==> src/rtl/spi_reader.sv <==
// SPI mode-0 slave byte transceiver, oversampled in the i_clk domain, MSB first, no chip select.
// Receive updates land <=2 clk after an spi_clk rise; miso advances 2 clk after a fall.
module spi_reader (
  input  logic       i_clk,
  input  logic       i_rst,
  input  logic       i_spi_clk,
  input  logic       i_mosi,
  input  logic [7:0] i_to_output,
  output logic       o_miso,
  output logic [7:0] o_data,
  output logic       o_received,
  output logic       o_transmission_started
);

  logic       r_sclk_q;
  logic       r_sclk_d;
  logic       r_mosi_q;
  logic [6:0] r_shift;
  logic [2:0] r_rx_cnt;
  logic [2:0] r_tx_idx;
  logic [7:0] r_data;
  logic       r_received;

  logic       w_rise;
  logic       w_fall;
  logic [2:0] w_tx_bit;

  assign w_rise = r_sclk_q & ~r_sclk_d;
  assign w_fall = ~r_sclk_q & r_sclk_d;

  always_ff @(posedge i_clk) begin
    if (i_rst) begin
      r_sclk_q <= 1'b0;
      r_sclk_d <= 1'b0;
      r_mosi_q <= 1'b0;
    end else begin
      r_sclk_q <= i_spi_clk;
      r_sclk_d <= r_sclk_q;
      r_mosi_q <= i_mosi;
    end
  end

  // Only seven bits of history are kept: the eighth comes straight from r_mosi_q.
  always_ff @(posedge i_clk) begin
    if (i_rst) begin
      r_shift    <= 7'd0;
      r_rx_cnt   <= 3'd0;
      r_data     <= 8'd0;
      r_received <= 1'b0;
    end else begin
      r_received <= 1'b0;
      if (w_rise) begin
        r_shift  <= {r_shift[5:0], r_mosi_q};
        r_rx_cnt <= r_rx_cnt + 3'd1;
        if (r_rx_cnt == 3'd7) begin
          r_data     <= {r_shift, r_mosi_q};
          r_received <= 1'b1;
        end
      end
    end
  end

  always_ff @(posedge i_clk) begin
    if (i_rst) begin
      r_tx_idx <= 3'd0;
    end else if (w_fall) begin
      r_tx_idx <= r_tx_idx + 3'd1;
    end
  end

  // to_output is not latched, so a mid-byte change shows up on miso at once.
  assign w_tx_bit               = 3'd7 - r_tx_idx;
  assign o_miso                 = i_to_output[w_tx_bit];
  assign o_data                 = r_data;
  assign o_received             = r_received;
  assign o_transmission_started = (r_rx_cnt == 3'd1);

endmodule

==> config.mk <==
export PLATFORM = asap7
export DESIGN_NAME = spi_reader
export DESIGN_NICKNAME = d
export VERILOG_FILES = /design/src/rtl/spi_reader.sv
export SDC_FILE = /design/constraint.sdc
export NUM_CORES = 1
export LEC_CHECK = 0
export ABC_CLOCK_PERIOD_IN_PS = 154
export BUFFER_PORTS_ARGS = -buffer_cell BUFx2_ASAP7_75t_R
export CAP_MARGIN = 20
export CORE_ASPECT_RATIO = 1.4
export CORE_UTILIZATION = 45
export CORNER = BC
export CTS_BUF_LIST = BUFx8_ASAP7_75t_R
export CTS_CLUSTER_SIZE = 16
export DETAILED_ROUTE_END_ITERATION = 10
export PLACE_DENSITY = 0.68
export SLEW_MARGIN = 20
export SYNTH_ARGS = -nofsm -noshare
export SYNTH_HDL_FRONTEND = slang
export SYNTH_SLANG_ARGS = --single-unit
==> constraint.sdc <==
# times in ps, capacitances in fF
create_clock -name i_clk -period 154 [get_ports i_clk]
set_input_delay 30.8 -clock i_clk [delete_from_list [all_inputs] [get_ports i_clk]]
set_output_delay 30.8 -clock i_clk [all_outputs]
set_load 0.5 [all_outputs]
* Yosys cells after proc, flatten, opt, wreduce, memory -nomap -nowiden
Index checks and enable logic that the tools add are counted.
Storage, ports and cells: bits in registers 25, input bits 12, memories 0, word-level logic and storage cells 24, output and inout port bits 11, ROM bits 0, bits in writable memories 0, bits in latches 0
Operators by class: div/mod/pow operators 0, multiplexer cells 3, shifts and indexed selects 0, add/sub/neg operators 3, order comparisons 1, $mul 0, equality and inequality tests 2, reductions and logical operators 2, bitwise operators 5
Operator list (count):
- 3-bit by 1-bit adder with 3-bit output, second input constant | 2
- 3-bit by 4-bit less-than comparator with 1-bit output, second input constant | 1
- 1-bit binary-select mux with 3-bit select | 1
- 3-bit by 1-bit == test with 1-bit output, second input constant | 1
- 3-bit == test, second input constant | 1
- 1-bit inverter | 3
- 3-bit subtractor, first input constant | 1
- 1-bit bitwise AND | 2
- 1-bit 2-to-1 mux | 2
- 2-bit AND reduction | 1
- 2-bit OR reduction | 1

* Logic depth before layout (Yosys ltp)
depth in word-level cells 4, gate-level depth with buffers 5, mapped depth without buffers 4

* Worst setup path after synthesis
OpenSTA, ideal clock, no wires.
path kind reg-to-reg, from register r_sclk_d, to register r_received, in the netlist o_received, period minus slack after synthesis 157.8 ps, arrival 142.6 ps, stages on the path, launching flop included 6, setup time 15.2 ps, setup slack -3.8 ps, data required time 138.8 ps, buffers on the path 1, cells stage by stage DFFHQNx1 -> INVx3 -> OR4x2 -> OR3x1 -> BUFx6f -> INVx1
On the way: word-level cells in the longest chain between the ends 4
RTL lines:
- start: declaration | RTL line 16 | logic r_sclk_d;
- start signal: assignment | RTL line 38 | r_sclk_d <= r_sclk_q;
- 1-bit inverter | RTL line 28 | assign w_rise = r_sclk_q & ~r_sclk_d;
- 1-bit bitwise AND | RTL line 28
- 1-bit inverter (no line)
- 2-bit OR reduction (no line)
- end signal: assignment | RTL line 49 | r_received <= 1'b0;
- end signal: assignment | RTL line 51 | r_received <= 1'b0;
- end signal: assignment | RTL line 57 | r_received <= 1'b1;
- end: declaration | RTL line 22 | logic r_received;
Every way passes these cells. A chain may end at the register's enable or synchronous reset.

* Worst setup path in the final report
from register r_tx_idx[2], to output o_miso
On the way: word-level cells in the longest chain between the ends 3
RTL lines:
- start: declaration | RTL line 20 | logic [2:0] r_tx_idx;
- start signal: assignment | RTL line 67 | r_tx_idx <= r_tx_idx + 3'd1;
- 3-bit subtractor | RTL line 72 | assign w_tx_bit = 3'd7 - r_tx_idx;
- 1-bit binary-select mux with 3-bit select | RTL line 73 | assign o_miso = i_to_output[w_tx_bit];
- 1-bit 2-to-1 mux (not written as such) | RTL line 73
- end: declaration | RTL line 9 | output logic o_miso,
Every way passes these cells. The select of a mux whose other input is x is not followed.

==> impl_metrics.tcl <==
set metrics [dict create \
    root_buffer "BUFx8_ASAP7_75t_R" \
    synthesis.nets 122 \
    htreeDepth 1 \
    antennaDiodeCount 0 \
    slew_at_the_pin_closest_to_its_max_slew_limit_ps 45.1 \
    port_buffers 22 \
    power_frac_comb_pct 9.7 \
    relSlewSlack_pct 85.9 \
    timing.final.hold_violations 0 \
    post_detailed_route_drc_marker_count 0 \
    rsz0062_at_grt "true" \
    clock_skew_ps 1.65 \
    timing.final.ws_setup_ps -40.0 \
    fp.dieArea_um2 59.9 \
    setup.worst_path.end "o_miso" \
    irDropWorstVdd_mv 8.69 \
    final_antenna_net_count 0 \
    run_status "complete, but fails checks" \
    m4WireLength_um 25 \
    power.clock.fraction_pct 36.2 \
    regToRegStartpoint "r_sclk_d$_SDFF_PP0_" \
    post_synth_most_frequent_cells "DFFHQNx1_ASAP7_75t_R (25), INVx1_ASAP7_75t_R (23), AND2x2_ASAP7_75t_R (9)" \
    setup.worst_path.end_class "primary output" \
    synth.yosys.warnings 1 \
    fmax_ghz 5.16 \
    vias_per_cell 5.04 \
    post_cts.repair.setup_buffers 0 \
    timing.setup.critical_path_class "reg -> out" \
    gpl.final_weighted_congestion 0.486 \
    post_synthesis_area_per_instance_um2 0.134 \
    gr-total-overflow 0 \
    finalHoldWorstSlack_ps 4.73 \
    cts_tree "done" \
    place.detailed.hpwl_um 173 \
    starting_utilization_of_the_core_area_pct 47.2 \
    finish.utilization_pct 60.7 \
    io_pins 23 \
    final_nets 154 \
    yosysTopAreaCellShare_pct 49.6 \
    setup-violations-final 1 \
    regToRegSetupSlack_ps 6 \
    cells_after_synthesis 110 \
    synth_largest_area_cell "DFFHQNx1_ASAP7_75t_R" \
    routed-wl-m3_um 108 \
    clock_tree.buffer_depth 2 \
    wl_per_cell_um 1.17 \
    clkSinkCount 25 \
    worst_setup_hold_path_clk_slew_ps 14 \
    die_y_um 8.77 \
    worst-endpoint-required_ps 123 \
    dr.first_iter.drc_count 3 \
    numCtsBuffers 3 \
    power_density_nw_per_um2 25500 \
    largest_net_degree_at_the_start_of_global_routing 16 \
    drt_pass1_iterations 2 \
    hold_class "in -> reg" \
    die_x_um 6.83 \
    rows 24 \
    timing.final.crit_share_pct 126 \
    setup-tns-final_ps -40.0 \
    fin_total_pwr_uw 483 \
    critical_path.max_fanout 6 \
    final_layout_size_suffix_gt1_share_pct 41.1 \
    power.sequential.fraction_pct 54.1 \
    p_int_uw 374 \
    max_cap_violations 0 \
    power_switching_uw 109 \
    start_kind "flop" \
    grt_pass1_vias 934 \
    globalRouteTotalUtil_pct 4.90 \
    worstPathArrival_ps 163 \
    synth_most_common_cell "DFFHQNx1_ASAP7_75t_R" \
    postRouteWirelength_um 222 \
    postSynthRegisterBits 25 \
    terminus_of_the_critical_flop_to_flop_path "o_data[2]$_SDFFE_PP0P_" \
    placed_area_um2 18.3 \
    final_max_slew_viol_count 0 \
    core_area_um2 31.1 \
    synth.yosys.seq_area_share_pct 49.6 \
    vias 952 \
    post_synth_num_cell_types 18 \
    synth_area_leaders "DFFHQNx1_ASAP7_75t_R (50%), OAI22x1_ASAP7_75t_R (7.9%), INVx1_ASAP7_75t_R (6.8%)" \
    ys_dominant_reg_cell "DFFHQNx1_ASAP7_75t_R" \
    worst_r2r_path_depth 5 \
    final_cell_area_um2 18.9 \
    postSynth.asyncResetShare_pct 0 \
    worst_setup_sp "r_tx_idx[2]$_SDFFE_PP0P_" \
    total_leakage_power_uw 0.0117 \
    clk-insertion-delay-late_ps 35 \
    failed_checks "setup timing" \
    routedLengthm2_um 81 \
    netlist_area_um2 14.7 \
    global_route_wire_length_before_repair_um 372 \
    final.min_clock_period_ps 194 \
    p_sw_share_pct 22.6 \
    area.growth.synth_to_final_pct 28.5 \
]
cells by family after synthesis:
| group | count (synthesis) | synth area share, % |
|---|---|---|
| AND/OR/NAND/NOR | 32 | 19.4 |
| buffers and inverters | 27 | 9.32 |
| flip-flops | 25 | 49.6 |
| AO/OA/AOI/OAI | 23 | 18.4 |
| XOR/XNOR | 3 | 3.27 |
flip-flops by register name, summed over array words and instances (netlist names):
name	flops
o_data	8
o_received	1
r_mosi_q	1
r_rx_cnt	3
r_sclk_d	1
r_sclk_q	1
r_shift	7
r_tx_idx	3
metal layers:
metal | track usage [%] | part of all wire, % | vias up
M5 | 1.74 | 2.7 | 0
M7 | 0 | 0 | -
M6 | 0 | 0 | 0
M1 | - | - | 419
M3 | 9.75 | 49 | 36
M2 | 9.67 | 36 | 487
M4 | 2.75 | 11 | 10
critical path, cell delays in order (launching register included):
cell and delay, ps:
DFFHQNx2_ASAP7_75t_R 50, AND2x2_ASAP7_75t_R 19, AO21x1_ASAP7_75t_R 16, OR3x1_ASAP7_75t_R 19
AND4x1_ASAP7_75t_R 13, BUFx3_ASAP7_75t_R 12
power by group through the flow:
stage | clock [uW] | sequential (uW) | combinational (uW)
6_report | 175 | 261 | 46.8
5_1_grt | 183 | 262 | 49.4
4_1_cts | 177 | 262 | 47.4
3_5_place_dp | 0 | 270 | 46.5
3_3_place_gp | 0 | 269 | 46.0
2_1_floorplan | 0 | 269 | 31.8
final cells by class:
class	count	area [um^2]
Fill cell	186	12.2
Sequential cell	25	7.32
Multi-Input combinational cell	58	6.05
Timing Repair Buffer	30	2.43
Tap cell	48	1.40
Inverter	24	1.09
Clock buffer	3	0.525
Clock inverter	1	0.0875
worst min-delay path by stage:
| stage | cells after the start | from | to | slack (ps) |
|---|---|---|---|---|
| floorplan | 1 | i_rst | r_sclk_d$_SDFF_PP0_ | 27 |
| global placement | 1 | r_shift[5]$_SDFFE_PP0P_ | o_data[6]$_SDFFE_PP0P_ | 35 |
| detailed placement | 1 | r_shift[5]$_SDFFE_PP0P_ | o_data[6]$_SDFFE_PP0P_ | 36 |
| CTS | 2 | i_rst | r_sclk_d$_SDFF_PP0_ | 5 |
| global route | 2 | i_rst | r_sclk_d$_SDFF_PP0_ | 5 |
| finish | 2 | i_rst | r_sclk_d$_SDFF_PP0_ | 5 |
timing repair:
action                                  in CTS  in global routing
endpoints found under the setup margin       1                  1
hold endpoints to repair                     0                  0
pin swaps                                    8                  0
resized for setup                            3                  0
hold buffers                                 0                  0
stage by stage:
stage / cells / setup slack [ps]
5_1_grt: 189 / -44.9
3_3_place_gp: 185 / -0.982
2_1_floorplan: 110 / 1.30
6_report: 189 / -40.0
3_5_place_dp: 185 / -3.38
4_1_cts: 189 / -40.7
placed cells by master (no fill, tap or decap):
cell type / n
BUFx3_ASAP7_75t_R: 7
NAND2x1_ASAP7_75t_R: 8
NOR2x1_ASAP7_75t_R: 1
BUFx2_ASAP7_75t_R: 21
XNOR2x2_ASAP7_75t_R: 2
XOR2x2_ASAP7_75t_R: 1
INVx2_ASAP7_75t_R: 1
AND4x1_ASAP7_75t_R: 2
OAI21x1_ASAP7_75t_R: 1
INVx1_ASAP7_75t_R: 22
INVx4_ASAP7_75t_R: 1
AO21x1_ASAP7_75t_R: 7
BUFx6f_ASAP7_75t_R: 2
DFFHQNx2_ASAP7_75t_R: 2
OAI22x1_ASAP7_75t_R: 8
INVx3_ASAP7_75t_R: 1
OA211x2_ASAP7_75t_R: 7
AND3x1_ASAP7_75t_R: 4
OR3x1_ASAP7_75t_R: 7
DFFHQNx1_ASAP7_75t_R: 23
OR4x2_ASAP7_75t_R: 1
AND2x2_ASAP7_75t_R: 9
BUFx8_ASAP7_75t_R: 3
No activity file was read; power rests on OpenSTA's default activity.
